==> src/rtl/pipe_ctrl_pkg.sv <==
// Shared encodings for the TSC pipeline control unit: ISA constants, the ID/EX
// control bundle layout and the control FSM states.
package pipe_ctrl_pkg;

  localparam logic [3:0] OP_BNE   = 4'd0;
  localparam logic [3:0] OP_BEQ   = 4'd1;
  localparam logic [3:0] OP_BGZ   = 4'd2;
  localparam logic [3:0] OP_BLZ   = 4'd3;
  localparam logic [3:0] OP_ADI   = 4'd4;
  localparam logic [3:0] OP_ORI   = 4'd5;
  localparam logic [3:0] OP_LHI   = 4'd6;
  localparam logic [3:0] OP_LWD   = 4'd7;
  localparam logic [3:0] OP_SWD   = 4'd8;
  localparam logic [3:0] OP_JMP   = 4'd9;
  localparam logic [3:0] OP_JAL   = 4'd10;
  localparam logic [3:0] OP_RTYPE = 4'd15;

  localparam logic [5:0] FN_JPR = 6'd25;
  localparam logic [5:0] FN_JRL = 6'd26;
  localparam logic [5:0] FN_WWD = 6'd28;
  localparam logic [5:0] FN_HLT = 6'd29;

  localparam logic [1:0] RD_RD = 2'b00;
  localparam logic [1:0] RD_RT = 2'b01;
  localparam logic [1:0] RD_R2 = 2'b10;

  localparam logic [1:0] PC_NEXT   = 2'b00;
  localparam logic [1:0] PC_BRANCH = 2'b01;
  localparam logic [1:0] PC_IMM    = 2'b10;
  localparam logic [1:0] PC_RS     = 2'b11;

  localparam logic [3:0] ALU_ADD  = 4'd0;
  localparam logic [3:0] ALU_OR   = 4'd3;
  localparam logic [3:0] ALU_LHI  = 4'd8;
  localparam logic [3:0] ALU_PASS = 4'd9;

  typedef struct packed {
    logic       valid;
    logic       branch;
    logic       alu_src;
    logic       mem_read;
    logic       mem_write;
    logic       mem_to_reg;
    logic       pc_to_reg;
    logic       reg_write;
    logic       wwd;
    logic       is_halt;
    logic [1:0] reg_dst;
    logic [1:0] pc_src;
    logic [3:0] alu_op;
  } ctrl_bundle_t;

  typedef enum logic [1:0] {ST_RUN, ST_DRAIN, ST_HALTED} state_t;

  // Per-cycle action chosen by the priority logic; drives both enables and state.
  typedef enum logic [2:0] {
    ACT_HOLD, ACT_FLUSH, ACT_STALL, ACT_ISSUE, ACT_DRAIN, ACT_IDLE
  } act_t;

endpackage

==> src/rtl/pipe_control_unit_decoder.sv <==
// Combinational TSC instruction decoder: opcode/func to control bundle and
// source-register usage flags for hazard detection.
module inst_decoder
  import pipe_ctrl_pkg::*;
(
  input  logic [3:0]   opcode,
  input  logic [5:0]   func_code,
  output ctrl_bundle_t ctrl,
  output logic         use_rs,
  output logic         use_rt
);

  always_comb begin
    ctrl         = '0;
    ctrl.valid   = 1'b1;
    ctrl.reg_dst = RD_RD;
    ctrl.pc_src  = PC_NEXT;
    ctrl.alu_op  = ALU_ADD;
    use_rs       = 1'b0;
    use_rt       = 1'b0;
    case (opcode)
      OP_BNE, OP_BEQ, OP_BGZ, OP_BLZ: begin
        ctrl.branch  = 1'b1;
        ctrl.alu_src = 1'b1;
        ctrl.pc_src  = PC_BRANCH;
        use_rs       = 1'b1;
        use_rt       = (opcode == OP_BNE) || (opcode == OP_BEQ);
      end
      OP_ADI, OP_ORI, OP_LHI: begin
        ctrl.alu_src   = 1'b1;
        ctrl.reg_write = 1'b1;
        ctrl.reg_dst   = RD_RT;
        use_rs         = 1'b1;
        if (opcode == OP_ORI)      ctrl.alu_op = ALU_OR;
        else if (opcode == OP_LHI) ctrl.alu_op = ALU_LHI;
      end
      OP_LWD: begin
        ctrl.alu_src    = 1'b1;
        ctrl.mem_read   = 1'b1;
        ctrl.mem_to_reg = 1'b1;
        ctrl.reg_write  = 1'b1;
        ctrl.reg_dst    = RD_RT;
        use_rs          = 1'b1;
      end
      OP_SWD: begin
        ctrl.alu_src   = 1'b1;
        ctrl.mem_write = 1'b1;
        use_rs         = 1'b1;
        use_rt         = 1'b1;
      end
      OP_JMP: begin
        ctrl.alu_src = 1'b1;
        ctrl.pc_src  = PC_IMM;
      end
      OP_JAL: begin
        ctrl.alu_src   = 1'b1;
        ctrl.pc_src    = PC_IMM;
        ctrl.pc_to_reg = 1'b1;
        ctrl.reg_write = 1'b1;
        ctrl.reg_dst   = RD_R2;
      end
      OP_RTYPE: begin
        if (func_code[5:3] == 3'b000) begin
          ctrl.reg_write = 1'b1;
          ctrl.alu_op    = {1'b0, func_code[2:0]};
          use_rs         = 1'b1;
          use_rt         = 1'b1;
        end else begin
          case (func_code)
            FN_JPR: begin
              ctrl.pc_src = PC_RS;
              ctrl.alu_op = ALU_PASS;
              use_rs      = 1'b1;
            end
            FN_JRL: begin
              ctrl.pc_src    = PC_RS;
              ctrl.pc_to_reg = 1'b1;
              ctrl.reg_write = 1'b1;
              ctrl.reg_dst   = RD_R2;
              ctrl.alu_op    = ALU_PASS;
              use_rs         = 1'b1;
            end
            FN_WWD: begin
              ctrl.wwd    = 1'b1;
              ctrl.alu_op = ALU_PASS;
              use_rs      = 1'b1;
            end
            FN_HLT: ctrl.is_halt = 1'b1;
            default: ;
          endcase
        end
      end
      default: ;
    endcase
  end

endmodule

==> src/rtl/pipe_control_unit.sv <==
// ID-stage pipeline control: decode into ID/EX, hazard stall, redirect flush,
// memory freeze, halt drain and issued-instruction counting.
module pipe_control_unit
  import pipe_ctrl_pkg::*;
#(
  parameter int REG_ADDR_W = 2,
  parameter int PIPE_DEPTH = 5,
  parameter int FORWARDING = 1,
  parameter int NUM_INST_W = 16
) (
  input  logic                  clk,
  input  logic                  reset_n,
  input  logic                  id_valid,
  input  logic [3:0]            opcode,
  input  logic [5:0]            func_code,
  input  logic [REG_ADDR_W-1:0] rs,
  input  logic [REG_ADDR_W-1:0] rt,
  input  logic                  ex_reg_write,
  input  logic                  ex_mem_read,
  input  logic [REG_ADDR_W-1:0] ex_dest,
  input  logic                  mem_reg_write,
  input  logic [REG_ADDR_W-1:0] mem_dest,
  input  logic                  ex_redirect,
  input  logic                  mem_busy,
  output ctrl_bundle_t          ex_ctrl,
  output logic                  pc_write,
  output logic                  ifid_write,
  output logic                  ifid_flush,
  output logic                  halt,
  output logic [NUM_INST_W-1:0] num_inst
);

  localparam int CNT_W = $clog2(PIPE_DEPTH + 1);
  localparam logic [CNT_W-1:0] DRAIN_LEN = CNT_W'(PIPE_DEPTH - 2);

  ctrl_bundle_t     dec_ctrl_p0;
  logic             use_rs;
  logic             use_rt;
  logic             ex_hit;
  logic             mem_hit;
  logic             hz;
  state_t           state_q;
  logic [CNT_W-1:0] drain_cnt;
  act_t             act;

  inst_decoder u_dec (
    .opcode    (opcode),
    .func_code (func_code),
    .ctrl      (dec_ctrl_p0),
    .use_rs    (use_rs),
    .use_rt    (use_rt)
  );

  assign ex_hit  = ex_reg_write  && ((use_rs && (rs == ex_dest))  || (use_rt && (rt == ex_dest)));
  assign mem_hit = mem_reg_write && ((use_rs && (rs == mem_dest)) || (use_rt && (rt == mem_dest)));
  assign hz = id_valid && ((ex_hit && (ex_mem_read || (FORWARDING == 0)))
                           || ((FORWARDING == 0) && mem_hit));

  always_comb begin
    act        = ACT_IDLE;
    pc_write   = 1'b0;
    ifid_write = 1'b0;
    ifid_flush = 1'b0;
    case (state_q)
      ST_RUN: begin
        if (mem_busy)         act = ACT_HOLD;
        else if (ex_redirect) act = ACT_FLUSH;
        else if (hz)          act = ACT_STALL;
        else                  act = ACT_ISSUE;
      end
      ST_DRAIN: begin
        if (mem_busy)         act = ACT_HOLD;
        else if (ex_redirect) act = ACT_FLUSH;
        else                  act = ACT_DRAIN;
      end
      default: act = ACT_IDLE;
    endcase
    if (reset_n) begin
      pc_write   = (act == ACT_FLUSH) || (act == ACT_ISSUE);
      ifid_write = (act == ACT_FLUSH) || (act == ACT_ISSUE);
      ifid_flush = (act == ACT_FLUSH);
    end
  end

  // ID -> EX boundary
  always_ff @(posedge clk or negedge reset_n) begin
    if (!reset_n) begin
      state_q   <= ST_RUN;
      drain_cnt <= '0;
      halt      <= 1'b0;
      ex_ctrl   <= '0;
      num_inst  <= '0;
    end else begin
      case (act)
        ACT_HOLD: ;
        ACT_FLUSH: begin
          ex_ctrl   <= '0;
          state_q   <= ST_RUN;
          drain_cnt <= '0;
        end
        ACT_STALL: ex_ctrl <= '0;
        ACT_ISSUE: begin
          ex_ctrl <= id_valid ? dec_ctrl_p0 : '0;
          if (id_valid) begin
            num_inst <= num_inst + NUM_INST_W'(1);
            if (dec_ctrl_p0.is_halt) begin
              state_q   <= ST_DRAIN;
              drain_cnt <= DRAIN_LEN;
            end
          end
        end
        ACT_DRAIN: begin
          ex_ctrl   <= '0;
          drain_cnt <= drain_cnt - CNT_W'(1);
          if (drain_cnt == CNT_W'(1)) begin
            state_q <= ST_HALTED;
            halt    <= 1'b1;
          end
        end
        default: ex_ctrl <= '0;
      endcase
    end
  end

endmodule

==> config.mk <==
export PLATFORM = ihp-sg13g2
export DESIGN_NAME = pipe_control_unit
export DESIGN_NICKNAME = d
export VERILOG_FILES = /design/src/rtl/pipe_ctrl_pkg.sv /design/src/rtl/pipe_control_unit_decoder.sv /design/src/rtl/pipe_control_unit.sv
export SDC_FILE = /design/constraint.sdc
export NUM_CORES = 1
export LEC_CHECK = 0
export BUFFER_PORTS_ARGS = -buffer_cell sg13g2_buf_2
export CAP_MARGIN = 10
export CORE_ASPECT_RATIO = 1.25
export CORE_UTILIZATION = 36
export CTS_BUF_LIST = sg13g2_buf_4 sg13g2_buf_8
export CTS_CLUSTER_DIAMETER = 40
export CTS_CLUSTER_SIZE = 4
export DETAILED_ROUTE_END_ITERATION = 12
export GPL_ROUTABILITY_DRIVEN = 0
export MAX_ROUTING_LAYER = Metal4
export SYNTH_ARGS = -nofsm -noshare
export SYNTH_HDL_FRONTEND = slang
export SYNTH_SLANG_ARGS = --single-unit
==> constraint.sdc <==
create_clock -name clk -period 2.95 [get_ports clk]
set_clock_uncertainty 0.1 [all_clocks]
set_input_delay 0.1475 -clock clk [delete_from_list [all_inputs] [get_ports clk]]
set_output_delay 0.1475 -clock clk [all_outputs]
set_load 0.1 [all_outputs]
==> ihp-sg13g2_excerpts/config.mk <==
# From ihp-sg13g2/config.mk (excerpt)
# A value set with ?= is a default, which the design's own settings replace.
export DONT_USE_CELLS += \
sg13g2_lgcp_1 \
sg13g2_sighold \
sg13g2_slgcp_1 \
sg13g2_dfrbp_2
export MIN_ROUTING_LAYER    ?= Metal2
export MAX_ROUTING_LAYER    ?= Metal5
==> ihp-sg13g2_excerpts/tech.lef <==
# From ihp-sg13g2/lef/sg13g2_tech.lef (excerpt)
LAYER Metal2
  TYPE ROUTING ;
  DIRECTION VERTICAL ;
  PITCH 0.48 ;
  WIDTH 0.20 ;
END Metal2
LAYER Metal3
  TYPE ROUTING ;
  DIRECTION HORIZONTAL ;
  PITCH 0.42 ;
  WIDTH 0.20 ;
END Metal3
LAYER Metal4
  TYPE ROUTING ;
  DIRECTION VERTICAL ;
  PITCH 0.48 ;
  WIDTH 0.20 ;
END Metal4
LAYER Metal5
  TYPE ROUTING ;
  DIRECTION HORIZONTAL ;
  PITCH 0.42 ;
  WIDTH 0.20 ;
END Metal5
# From ihp-sg13g2/lef/sg13g2_stdcell.lef (excerpt)
SITE CoreSite
  CLASS CORE ;
  SIZE 0.48 BY 3.78 ;
END CoreSite
==> ihp-sg13g2_excerpts/setRC.tcl <==
# From ihp-sg13g2/setRC.tcl (excerpt)
# kohm/um and pF/um, for estimates until the routed wires are extracted.
set_layer_rc -layer Metal2 -resistance 2.53519E-03 -capacitance 1.69121E-04
set_layer_rc -layer Metal3 -resistance 1.54329E-03 -capacitance 1.82832E-04
set_layer_rc -layer Metal4 -resistance 6.31424E-04 -capacitance 1.66454E-04
set_layer_rc -layer Metal5 -resistance 6.84051E-04 -capacitance 8.57431E-05
set_wire_rc -signal -resistance 2.07259E-03 -capacitance 1.73072E-04
set_wire_rc -clock -resistance 2.48603E-03 -capacitance 1.44812E-04
==> ihp-sg13g2_excerpts/cells.lib <==
/* Excerpt of the cell library that the flow read, with its values unchanged. It holds, for a
   selection of cell families, the type with the most instances after synthesis of run 1. It also
   covers part of the worst setup path after layout of run 1. Some of that path's arcs have their
   delay table, in full. Other cells, attributes and tables are omitted. */
/* ihp-sg13g2/lib/sg13g2_stdcell_typ_1p20V_25C.lib */
library (sg13g2_stdcell_typ_1p20V_25C) {
  delay_model : table_lookup;
  capacitive_load_unit (1,pf);
  leakage_power_unit : "1pW";
  time_unit : "1ns";
  voltage_unit : "1V";
  nom_temperature : 25;
  nom_voltage : 1.2;
  operating_conditions (sg13g2_stdcell_typ_1p20V_25C) {
    process : 1;
    temperature : 25;
    voltage : 1.2;
  }
  lu_table_template (TIMING_DELAY_7x7ds1) {
    variable_1 : input_net_transition;
    variable_2 : total_output_net_capacitance;
  }
  cell (sg13g2_dfrbpq_1) {
    area : 48.9888;
    cell_leakage_power : 510.516;
    pin (Q) {
      direction : "output";
      function : "IQ";
    }
    pin (CLK) {
      direction : "input";
      capacitance : 0.00276968;
    }
    pin (D) {
      direction : "input";
      capacitance : 0.00141962;
    }
    pin (RESET_B) {
      direction : "input";
      capacitance : 0.00508666;
    }
    ff (IQ,IQN) {
      clear : "RESET_B'";
      clocked_on : "CLK";
      next_state : "D";
    }
  }
  cell (sg13g2_nand2_1) {
    area : 7.2576;
    cell_leakage_power : 81.2456;
    pin (Y) {
      direction : "output";
      function : "!(A*B)";
    }
    pin (A) {
      direction : "input";
      capacitance : 0.00288593;
    }
    pin (B) {
      direction : "input";
      capacitance : 0.00297812;
    }
  }
  cell (sg13g2_nand2b_1) {
    area : 9.072;
    pin (Y) {
      direction : "output";
      function : "!(!A_N*B)";
      timing () {
        related_pin : "B";
        timing_sense : negative_unate;
        timing_type : combinational;
        cell_fall (TIMING_DELAY_7x7ds1) {
          index_1 ("0.0186, 0.0966, 0.174, 0.3294, 0.6408, 1.263, 2.5074");
          index_2 ("0.001, 0.0234, 0.039, 0.0648, 0.108, 0.18, 0.3");
          values ( \
            "0.0378554, 0.132506, 0.196462, 0.302053, 0.478916, 0.773413, 1.26427", \
            "0.0611691, 0.167966, 0.232847, 0.338875, 0.515902, 0.81089, 1.30158", \
            "0.0754259, 0.198831, 0.266945, 0.37446, 0.551809, 0.846785, 1.33795", \
            "0.0940075, 0.24977, 0.326231, 0.441276, 0.622631, 0.918241, 1.40941", \
            "0.118875, 0.329258, 0.423382, 0.556032, 0.754215, 1.0608, 1.55492", \
            "0.15409, 0.447406, 0.570418, 0.737968, 0.97323, 1.31611, 1.83709", \
            "0.205912, 0.609021, 0.783527, 1.00924, 1.31097, 1.72908, 2.32408" \
          );
        }
      }
    }
    pin (A_N) {
      direction : "input";
      capacitance : 0.00224218;
    }
    pin (B) {
      direction : "input";
      capacitance : 0.00302537;
    }
  }
  cell (sg13g2_o21ai_1) {
    area : 9.072;
    cell_leakage_power : 126.64;
    pin (Y) {
      direction : "output";
      function : "!((A1+A2)*B1)";
      timing () {
        related_pin : "A2";
        timing_sense : negative_unate;
        timing_type : combinational;
        cell_fall (TIMING_DELAY_7x7ds1) {
          index_1 ("0.0186, 0.0966, 0.174, 0.3294, 0.6408, 1.263, 2.5074");
          index_2 ("0.001, 0.0234, 0.039, 0.0648, 0.108, 0.18, 0.3");
          values ( \
            "0.0393224, 0.133673, 0.19786, 0.304057, 0.481726, 0.777599, 1.27088", \
            "0.0625656, 0.168741, 0.233757, 0.340186, 0.518086, 0.81456, 1.30742", \
            "0.0752713, 0.197652, 0.26575, 0.373535, 0.551716, 0.848064, 1.34173", \
            "0.0903018, 0.244209, 0.320506, 0.435625, 0.617644, 0.914489, 1.40805", \
            "0.105905, 0.314431, 0.408094, 0.540585, 0.739224, 1.04678, 1.54334", \
            "0.119384, 0.412472, 0.536391, 0.703169, 0.938571, 1.28172, 1.80436", \
            "0.127418, 0.532428, 0.707497, 0.935265, 1.23622, 1.65535, 2.25106" \
          );
        }
      }
    }
    pin (A1) {
      direction : "input";
      capacitance : 0.00337155;
    }
    pin (A2) {
      direction : "input";
      capacitance : 0.0033406;
    }
    pin (B1) {
      direction : "input";
      capacitance : 0.00320963;
    }
  }
  cell (sg13g2_xnor2_1) {
    area : 14.5152;
    cell_leakage_power : 194.767;
    pin (Y) {
      direction : "output";
      function : "!(A^B)";
    }
    pin (A) {
      direction : "input";
      capacitance : 0.00562179;
    }
    pin (B) {
      direction : "input";
      capacitance : 0.00508831;
    }
  }
}
* Yosys cells after proc, flatten, opt, wreduce, memory -nomap -nowiden *
Index checks and enable logic that the tools add are counted.

word-level totals
  register bits after elaboration = 40
  input bits = 26
  output and inout port bits = 38
  logic and storage cells = 114

cells by class
  add/subtract/negate cells = 2
  equality and inequality tests = 25
  muxes and demuxes = 44
  reductions and logical operators = 26

operator list
  operator                                              count
  one-hot mux 18 bit (2 select lines)                   1
  equality test 6 x 5 -> 1 bit (second input constant)  4
  two-way mux 18 bit                                    1
  one-hot mux 2 bit (3 select lines)                    3
  adder 16 x 1 -> 16 bit (second input constant)        1
  equality test 4 x 3 -> 1 bit (second input constant)  4
  equality test 4 bit (second input constant)           4
  two-way mux 2 bit                                     8
  two-way mux 4 bit                                     4
  two-way mux 3 bit                                     5
  two-way mux 1 bit                                     14
  OR reduction 11 bit                                   1
  one-hot mux 3 bit (3 select lines)                    1
  OR reduction 9 bit                                    1
  equality test 4 x 2 -> 1 bit (second input constant)  2
  one-hot mux 4 bit (2 select lines)                    1
  OR reduction 4 bit                                    2
  equality test 3 x 1 -> 1 bit (second input constant)  2
  zero test 3 bit                                       2
  two-way mux 6 bit                                     1
  inequality test 2 bit (second input constant)         3
  one-hot mux 1 bit (2 select lines)                    3
  one-hot mux 3 bit (2 select lines)                    1
  OR reduction 3 bit                                    2
  other kinds (17)                                      26

* Depth between registers and ports, before layout *
Gate-level depths: netlist of run 1.

  depth after elaboration = 17
  depth in mapped cells = 8

* Hierarchy *
From an unflattened synthesis of run 1, not the netlist that was laid out.

second synthesis, totals
  cells, all modules = 226
  area total of the unflattened synthesis = 3933.5 sq um

by module, submodules not included
  module             instances  cells each  area each (sq um)  sequential area each (sq um)
  pipe_control_unit  1          174         3449.1             1959.6
  inst_decoder       1          52          484.4              0.0

* Least setup slack after synthesis of run 1 *
OpenSTA, ideal clock, no wires.

  path kind = input to output
  start point = input port opcode[0]
  end point = output port pc_write
  arrival = 1.905 ns
  setup slack = 0.798 ns
  cell stages on the path = 8
  path buffers = 2
  cells stage by stage = buf_2 > and2_1 > a221oi_1 > nor4_1 > a22oi_1 > nand2b_1 > a21oi_1 > buf_1

on the way
  word-level cells in the longest chain between the ends = 15
  elaborated cells between the ends (all ways) = 29
  those cells by class = eq/ne: 11; mux: 7; reduce/logical: 11

RTL lines
  element                                                                                   RTL line                         source
  start: declaration                                                                        pipe_control_unit.sv:14          input logic [3:0] opcode,
  equality test 4 x 2 -> 1 bit, or another cell as far along                                pipe_control_unit_decoder.sv:21  case (opcode)
  OR reduction 9 bit (no line), or another cell as far along                                n/a
  one-hot mux 1 bit (2 select lines) or one-hot mux 1 bit (3 select lines) (tied branches)  pipe_control_unit_decoder.sv:21
  logical AND 1 bit                                                                         pipe_control_unit.sv:54          assign ex_hit = ex_reg_write && ((use_rs && (rs == ex_dest)) || (use_rt && (rt == ex_dest)));
  logical OR 1 bit *                                                                        pipe_control_unit.sv:54
  logical AND 1 bit *                                                                       pipe_control_unit.sv:54
  logical AND 1 bit * (2 in a row)                                                          pipe_control_unit.sv:56          assign hz = id_valid && ((ex_hit && (ex_mem_read || (FORWARDING == 0)))
  two-way mux 1 bit *                                                                       pipe_control_unit.sv:68          else if (hz) act = ACT_STALL;
  two-way mux 2 bit *                                                                       pipe_control_unit.sv:67          else if (ex_redirect) act = ACT_FLUSH;
  two-way mux 3 bit *                                                                       pipe_control_unit.sv:66          if (mem_busy) act = ACT_HOLD;
  one-hot mux 3 bit (2 select lines) *                                                      pipe_control_unit.sv:64          case (state_q)
  equality test 3 x 1 -> 1 bit or equality test 3 x 2 -> 1 bit (tied branches)              n/a
  logical OR 1 bit *                                                                        n/a
  two-way mux 1 bit *                                                                       n/a
  end: declaration                                                                          pipe_control_unit.sv:26          output logic pc_write,

Every way passes the cells marked *; elsewhere a longest branch is shown, timed or not.

* Worst setup path in the final report of run 1 *
  start point = input port func_code[2]
  end point = output port ifid_write

on the way
  word-level cells in the longest chain between the ends = 17
  elaborated cells between the ends (all ways) = 20
  those cells by class = eq/ne: 5; mux: 8; reduce/logical: 7

RTL lines
  element                                                                       RTL line                         source
  start: declaration                                                            pipe_control_unit.sv:15          input logic [5:0] func_code,
  equality test 6 x 5 -> 1 bit                                                  pipe_control_unit_decoder.sv:69  case (func_code)
  OR reduction 3 bit (no line) *                                                n/a
  two-way mux 1 bit *                                                           pipe_control_unit_decoder.sv:69
  two-way mux 1 bit *                                                           pipe_control_unit_decoder.sv:63  if (func_code[5:3] == 3'b000) begin
  one-hot mux 1 bit (2 select lines) *                                          pipe_control_unit_decoder.sv:21
  logical AND 1 bit *                                                           pipe_control_unit.sv:54
  logical OR 1 bit *                                                            pipe_control_unit.sv:54
  logical AND 1 bit *                                                           pipe_control_unit.sv:54
  logical AND 1 bit * (2 in a row)                                              pipe_control_unit.sv:56
  two-way mux 1 bit *                                                           pipe_control_unit.sv:68
  two-way mux 2 bit *                                                           pipe_control_unit.sv:67
  two-way mux 3 bit *                                                           pipe_control_unit.sv:66
  one-hot mux 3 bit (2 select lines) *                                          pipe_control_unit.sv:64
  equality test 3 x 1 -> 1 bit or equality test 3 x 2 -> 1 bit (tied branches)  pipe_control_unit.sv:80          ifid_write = (act == ACT_FLUSH) || (act == ACT_ISSUE);
  logical OR 1 bit *                                                            pipe_control_unit.sv:80
  two-way mux 1 bit *                                                           pipe_control_unit.sv:78          if (reset_n) begin
  end: declaration                                                              pipe_control_unit.sv:27          output logic ifid_write,

Marks and branches as above.

* Cells and area after synthesis of run 1, for the excerpt's cell types *
instances and area
  cell              count  area (sq um)
  dfrbpq_1          38     1861.6
  nand2_1           32     232.2
  o21ai_1           24     217.7
  xnor2_1           16     232.2
  nand2b_1          2      18.1
  other types (22)  116    1161.0
  total             228    3723.0

* Worst setup path after layout of run 1, arc by arc *
Extracted parasitics: loads include the wires, and delays are computed at the effective capacitance, not at the whole load.

start of the path
  path kind = input to output
  arrival at the input port = 0.1475 ns

arc by arc
  cell           arc       edges         wire delay to the input (ns)  slew at the input (ns)  fanout  load capacitance (pF)  arc delay (ns)
  dlygate4sd3_1  A -> X    fall -> fall  0.0001                        0.0001                  1       0.0059                 0.3657
  buf_2          A -> X    fall -> fall  0.0001                        0.0447                  3       0.0124                 0.0886
  nor2b_1        B_N -> Y  fall -> fall  0.0001                        0.0318                  3       0.0144                 0.0970
  a22oi_1        A2 -> Y   fall -> rise  0.0001                        0.0562                  3       0.0133                 0.1485
  o21ai_1        A2 -> Y   rise -> fall  0.0001                        0.1480                  2       0.0080                 0.1077
  a22oi_1        A2 -> Y   fall -> rise  0.0001                        0.0693                  5       0.0270                 0.2343
  nand2b_1       B -> Y    rise -> fall  0.0006                        0.2537                  1       0.0038                 0.1021
  a21oi_1        A2 -> Y   fall -> rise  0.0000                        0.0621                  2       0.0094                 0.1208
  buf_2          A -> X    rise -> rise  0.0001                        0.1058                  1       0.1023                 0.2445

end of the path
  arrival = 1.6592 ns
  required time = 2.7025 ns
  setup slack = 1.0433 ns

==> results of run 1 <==
-- logic make-up after synthesis --
logic type	count (synthesis)	share of synthesized area
DFF	38	0.500
and+or+nand+nor	101	0.250
xor gates and xnor gates	22	0.0858
buffers and inverters	23	0.0473
AOI/OAI and AO/OA	44	0.117
-- layer usage --
metal   up-vias  GRT usage
Metal5        -          -
Metal4        0   0.000255
Metal3       33     0.0931
Metal2      797      0.151
Metal1      969          -
-- through the flow --
step | worst slack (ps) | utilization
5_1_grt | 897 | 0.448
3_5_place_dp | 1170 | 0.430
4_1_cts | 1040 | 0.448
3_3_place_gp | 1180 | 0.430
2_1_floorplan | 798 | -
6_report | 1040 | 0.448
-- worst paths after layout --
check                      slack, ps      endpoint  cells after the start         start
setup / recovery                1040    ifid_write                      9  func_code[2]
hold / removal                    20  drain_cnt[1]                      2   ex_redirect
setup reg to reg                1210  num_inst[13]                      7    state_q[1]
hold reg to reg                  180  num_inst[15]                      1  num_inst[15]
max in group asynchronous       1960  num_inst[11]                      4       reset_n
min in group asynchronous         40   ex_ctrl[10]                      1       reset_n
-- cell type report --
cell class              instances  area share
clock buffers                   9      0.0295
clock inverters                 2     0.00246
inverters                      12      0.0147
multi-input cells             167       0.380
flip-flops and latches         38       0.420
repair buffers                 76       0.153
-- sequential cells by signal, indices dropped and copies added, names as in the netlist --
register and cells:
drain_cnt 3, ex_ctrl 16, halt 1, num_inst 16, state_q 2
-- power by group --
part | internal [mW] | switching (mW) | total, mW
Clock | 0.114 | 0.120 | 0.234
Combinational | 0.0221 | 0.0319 | 0.0540
Sequential | 0.690 | 0.00378 | 0.694
Total | 0.826 | 0.156 | 0.983
-- synth_stat cells --
master	n	area [µm²]
dfrbpq_1	38	1860
or2_1	2	18.1
nor4_1	1	10.9
nand4_1	13	142
and4_1	5	72.6
nand2_1	32	232
nor4_2	2	43.5
buf_4	1	14.5
inv_1	12	65.3
nor3_1	5	45.4
xor2_1	6	87.1
and3_1	4	50.8
xnor2_1	16	232
a21o_1	3	38.1
a22oi_1	5	54.2
buf_8	1	23.6
nor2b_1	5	45.4
nor2_1	12	87.1
and2_1	11	99.8
buf_1	5	36.3
nand3_1	6	54.4
a221oi_1	3	43.5
nand2b_1	2	18.1
o21ai_1	24	218
a21oi_1	9	81.6
buf_2	4	36.3
nand2_2	1	10.9
-- worst max-delay path, cell delays in order --
cell and delay (ps):
dlygate4sd3_1 370, buf_2 90, nor2b_1 100, a22oi_1 150, o21ai_1 110, a22oi_1 230, nand2b_1 100, a21oi_1 120
buf_2 240
-- cell usage in the layout (no fill, tap or decap) --
master,instances
nand4_1,13
dfrbpq_1,38
nor2b_1,5
xor2_1,6
nor2_1,12
and2_1,11
a22oi_1,5
buf_1,14
buf_4,9
nand2_2,1
nor3_1,5
o21ai_1,24
and3_1,4
nand2b_1,2
and4_1,5
dlygate4sd3_1,2
a221oi_1,3
inv_1,14
buf_2,60
or2_1,2
nand3_1,6
nor4_2,2
nor4_1,1
nand2_1,32
xnor2_1,16
a21o_1,3
a21oi_1,9
-- what timing repair did --
action                                  in CTS  in global routing
endpoints found under the hold margin        2                  0
setup buffers                                0                  0
endpoints found under the setup margin       0                  0
hold buffers                                 2                  0
==> results.cfg, run 1 <==
[clock_network]
path_clk_slew_ps = 50
cts_tree = built
cts_root_buf = buf_4
clk_latency_ps = 230
htree_levels = 3
cts.path.max_buffers = 2
cts_resized = 0
cts.sinks = 38
cts_made_buffers = 9

[logic_synthesis]
syn_inst = 228
yosysSeqAreaShare = 0.500
ys_warn_count = 1
netlist_area_um2 = 3720
synth.net_count = 254
synthDistinctLibCells = 27
avgSynthCellArea_um2 = 16.3
synth-seq-cells = 38

[outcome]
status = finished clean

[grt]
grtUsageTotal = 0.0826
grt_pass1_vias = 1901
grt_overflow = 0
grt_pass1_wl_mm = 12.1
grt_start_max_net_pins = 9
antenna_found_initial = 0

[routing]
via_count = 1799
wl_metal2_mm = 4.06
maxUsedRoutingLayer = Metal4
viasPerCell = 5.92
metal3WireLength_mm = 3.42
detail-route-antenna-nets = 0
dr.pass1.iters = 4
drc = 0
wirelength_mm = 7.64
wl_per_cell_um = 25.1
drtIter0Drc = 156
wl_metal4_um = 159

[die]
die_h_um = 149
core_um2 = 9890
taps = 0
die-width_um = 126
die_area_um2 = 18700
pin_count = 64
std_cell_rows = 29
initial_core_util = 0.376

[sta]
finalMaxSlewViolations = 0
finalCriticalPeriod_ps = 1910
fmax_ghz = 0.524
fin_hold_ws_ps = 18.9
grt_setup_unrepaired = no
period_share = 0.646
hold_violations = 0
drv_fanout = 0
setup_violations = 0
fin_setup_tns_ps = 0
max-slew-margin-rel = 0.870
worst_pin_slew_ps = 327

[layout]
multiInputGateArea_um2 = 1690
nNetsFinal = 330
diodes = 0
n_fill_cell = 636
ff_latch_area_um2 = 1860
syn2layout_area_growth_pct = 19.1
finalNonFillerCells = 304
drive_gt1_frac = 0.237
design_area_um2 = 4430

[worst_setup_path]
cp_max_fo = 5
startpoint_type = input port
worstSetupPathType = in2out
cp.arrival_ps = 1660
end_kind = output pin
worstPathRequired_ps = 2700

[place]
port_buffers = 60
dpl.hpwl_mm = 5.99
place_area_um2 = 4260
dp_cells = 291

[power]
power.total_mw = 0.983
p_leak_nw = 355
ir_drop_v = 0.00532
power_density_nw_per_um2 = 222

[worst_hold_path]
worstHoldPathType = in2reg

[flow_run]
cap_viol_max_count = 0
(Power assumes the default switching activity.)
==> run 2, diff against run 1 <==
- clock period: 2.95 -> 1.8 ns (I/O delays scaled with it)
==> run 2 against run 1 <==
  * Total power up 64%
  * Largest power group unchanged
  * Register-to-register slack worse by 830 ps
  * Clock power up 62%
  * Utilization rose by 0.86 points
==> results.cfg, run 2 (synthesized netlist as in run 1, its figures left out) <==
[layout]
syn2layout_area_growth_pct = 21.3
diodes = 0
final_cell_mix = buf_2 (61), dfrbpq_1 (38), nand2_1 (32)
design_area_um2 = 4520
final_common_cell = buf_2
nNetsFinal = 337
drive_gt1_frac = 0.238
top_regs = ex_ctrl: 16 flops, num_inst: 16 flops, drain_cnt: 3 flops

[sta]
fin_setup_tns_ps = 0
grt_setup_unrepaired = no
finalCriticalPeriod_ps = 1700
hold_violations = 0
finalMaxSlewViolations = 0
fmax_ghz = 0.590
fin_ws_ps = 104
setup_violations = 0
period_share = 0.942
max-slew-margin-rel = 0.869
worst_pin_slew_ps = 328
drv_fanout = 0

[power]
power_density_nw_per_um2 = 357
ir_drop_v = 0.00220
p_leak_nw = 355

[worst_setup_path]
r2r_slack_ps = 380
worstSetupPathType = in2out
cp_max_fo = 3
end_kind = output pin
cp-endpoint = pc_write
regToRegStartpoint = state_q[1]
crit_path_start = func_code[2]
r2r_end = num_inst[8]
worstPathRequired_ps = 1610
worstRegToRegCells = 6
startpoint_type = input port
cp.arrival_ps = 1510

[flow_run]
cap_viol_max_count = 0

[grt]
grtUsageTotal = 0.0831
grt_pass1_vias = 1945
grt_overflow = 0
grt_start_max_net_pins = 9
antenna_found_initial = 0
grt_pass1_wl_mm = 12.2

[clock_network]
cts.path.max_buffers = 2
cts.sinks = 38
path_clk_slew_ps = 40
cts_tree = built
cts_made_buffers = 9
cts_root_buf = buf_4
clk_latency_ps = 230
htree_levels = 3
cts_resized = 0

[outcome]
status = finished clean

[die]
std_cell_rows = 29
die-width_um = 126
initial_core_util = 0.376
core_um2 = 9890
die_h_um = 149
taps = 0
die_area_um2 = 18700
pin_count = 64

[worst_hold_path]
worstHoldPathType = in2async

[place]
dpl.hpwl_mm = 6.04
dp_slack_ps = 290
place_area_um2 = 4280
port_buffers = 60

[routing]
drtIter0Drc = 87
wirelength_mm = 7.71
wl_per_cell_um = 24.8
dr.pass1.iters = 4
viasPerCell = 5.84
detail-route-antenna-nets = 0
drc = 0
via_count = 1817
## run 2: cell type report
class	count	area, µm²
repair buffers	83	758
inverters	12	65.3
fillers	612	5370
clock inverters	2	10.9
flip-flops and latches	38	1860
multi-input cells	167	1690
clock buffers	9	131
## run 2: worst min path at each step
| stage | to | slack (ps) | depth (start not counted) |
|---|---|---|---|
| after CTS | ex_ctrl[9] | 10 | 4 |
| final | num_inst[7] | 30 | 1 |
| after global routing | num_inst[7] | 20 | 1 |
| after detailed placement | state_q[1] | 170 | 2 |
| after floorplan | drain_cnt[0] | 70 | 1 |
| after global placement | state_q[1] | 160 | 2 |
## run 2: worst max-delay path, cell delays in order
cell	delay [ps]
dlygate4sd3_1	350
buf_2	80
nor2b_1	160
a22oi_1	160
o21ai_1	160
a22oi_1	150
nand2b_1	90
a21oi_2	70
buf_2	200
## run 2: power breakdown
part | switching, mW | total, mW | internal (mW)
sequential | 0.00622 | 1.14 | 1.13
combinational | 0.0542 | 0.0947 | 0.0404
clock | 0.191 | 0.378 | 0.186
## run 2: repair_timing
item / in CTS / in global routing
endpoints found under the hold margin: 8 / 0
hold buffers: 5 / 0
setup buffers: 0 / 2
endpoints found under the setup margin: 0 / 2
## run 2: metrics by stage
step / utilization / hold slack, ps / instances / power (mW)
floorplan: - / 71.1 / 228 / 1.19
detailed placement: 0.433 / 168 / 293 / 1.24
global route: 0.457 / 17.4 / 311 / 1.67
global placement: 0.433 / 161 / 293 / 1.24
finish: 0.457 / 25.2 / 311 / 1.61
CTS: 0.455 / 14.7 / 309 / 1.62
## run 2: metal layers
metal   global-route usage  routed length [µm]  vias to the layer above
Metal5                   -                   0                        -
Metal4                   0                  89                        0
Metal3              0.0906                3350                       20
Metal2               0.156                4270                      814
Metal1                   -                   -                      983
==> run 3, diff against run 2 <==
- BUFFER_PORTS_ARGS: -buffer_cell sg13g2_buf_2 -> -buffer_cell sg13g2_buf_4
- HOLD_SLACK_MARGIN: not set -> 0.15
==> run 3 against run 2 <==
  * Register-to-register slack got worse by 70 ps
  * Setup slack improved by 22 ps
  * Die area did not move
  * Non-clock buffer count grew 23
  * Critical path type is now in2reg
  * Largest power group unchanged
  * Highest routed layer unchanged
==> results.cfg, run 3 (synthesized netlist as in run 1, its figures left out) <==
[outcome]
status = finished clean

[clock_network]
cts_made_buffers = 9
cts_tree = built
cts.path.max_buffers = 2
htree_levels = 3
cts.sinks = 38
cts_root_buf = buf_4
path_clk_slew_ps = 40
clk_latency_ps = 220

[worst_setup_path]
r2r_slack_ps = 310
cp.arrival_ps = 1670
startpoint_type = input port
cpMaxStageDelayCell = dlygate4sd3_1
path_cells = buf_4 -> dlygate4sd3_1 -> nand2_1 -> nor4_2 -> buf_1 -> and2_1 -> a21oi_1 -> dlygate4sd3_1 -> o21ai_1
cp_max_fo = 5
r2r_end = state_q[0]
slowest_delay_ps = 430
worstRegToRegCells = 8
worstPathRequired_ps = 1800
end_kind = flip-flop
regToRegStartpoint = state_q[1]
crit_top_cell = dlygate4sd3_1
worstSetupPathType = in2reg

[worst_hold_path]
holdPathEnd = ex_ctrl[10]
min-delay-start = opcode[2]
worstHoldPathType = in2reg
hold_depth = 4

[routing]
wl_per_cell_um = 24.2
wirelength_mm = 8.08
dr.pass1.iters = 4
drtIter0Drc = 212
via_count = 1927
detail-route-antenna-nets = 0
viasPerCell = 5.77
drc = 0

[place]
dpl.hpwl_mm = 6.05
dp_cells = 291
port_buffers = 60
place_area_um2 = 4590

[grt]
use_metal4 = 0.00128
grt_pass1_vias = 1997
antenna_found_initial = 0
metal2_usage = 0.163
grt_start_max_net_pins = 9
grt_pass1_wl_mm = 12.7
grt_busiest_layer = Metal2
grtUsageTotal = 0.0861
use_metal3 = 0.0923
grt_overflow = 0

[sta]
setup_violations = 0
period_share = 0.930
fmax_ghz = 0.597
finalMaxSlewViolations = 0
finalCriticalPeriod_ps = 1670
hold_violations = 0
fin_setup_tns_ps = 0
max-slew-margin-rel = 0.907
drv_fanout = 0
worst_pin_slew_ps = 233
grt_setup_unrepaired = no

[die]
std_cell_rows = 29
initial_core_util = 0.376
die_h_um = 149
core_um2 = 9890
die_area_um2 = 18700
pin_count = 64
taps = 0
die-width_um = 126

[layout]
drive_gt1_frac = 0.228
design_area_um2 = 5210
ff_latch_area_um2 = 1860
diodes = 0
multiInputGateArea_um2 = 1690
syn2layout_area_growth_pct = 40.1
final_cell_mix = buf_4 (69), dfrbpq_1 (38), nand2_1 (32)
n_fill_cell = 576
final_common_cell = buf_4
finalNonFillerCells = 334
nNetsFinal = 360
top_regs = ex_ctrl: 16 flops, num_inst: 16 flops, drain_cnt: 3 flops

[flow_run]
cap_viol_max_count = 0

[power]
power_density_nw_per_um2 = 315
ir_drop_v = 0.00295
p_leak_nw = 327
power.total_mw = 1.64
[run 3: what timing repair did]
action	CTS	global route
hold buffers	27	0
endpoints found under the hold margin	29	0
resized for setup	0	0
endpoints found under the setup margin	0	3
setup buffers	0	5
[run 3: final cells by class]
type / instances / area share
clock buffer: 9 / 0.0251
clock inverter: 2 / 0.00209
multi-input combinational: 167 / 0.324
timing repair buffer: 106 / 0.279
sequential: 38 / 0.357
inverter: 12 / 0.0125
[run 3: worst max path at each step]
stage | start | end | slack, ps | depth (start not counted)
2_1_floorplan | opcode[0] | pc_write | 90 | 8
3_3_place_gp | opcode[3] | ex_ctrl[10] | 340 | 8
3_5_place_dp | opcode[2] | ex_ctrl[10] | 310 | 8
4_1_cts | func_code[1] | ifid_write | 6 | 9
5_1_grt | func_code[1] | pc_write | 30 | 9
6_report | opcode[1] | ex_ctrl[1] | 130 | 9
[run 3: per-layer routing]
layer	wire length, µm	share of wire
Metal2	4400	0.54
Metal5	0	0
Metal3	3480	0.43
Metal4	199	0.025
[run 3: through the flow]
step,utilization,setup slack [ps],hold slack [ps]
2_1_floorplan,-,87.6,71.1
3_3_place_gp,0.464,340,158
3_5_place_dp,0.464,314,160
4_1_cts,0.523,6.02,157
5_1_grt,0.527,26.0,176
6_report,0.527,126,159
[run 3: worst max-delay path: cells and delay by family]
family	cells	cell delay, ps
simple gates	3	400
compound gates	2	140
buf+inv	4	1030
[run 3: where the power goes]
| part | total, mW | switching, mW | internal (mW) |
|---|---|---|---|
| registers | 1.14 | 0.00651 | 1.13 |
| clock network | 0.377 | 0.190 | 0.186 |
| logic | 0.127 | 0.0575 | 0.0694 |
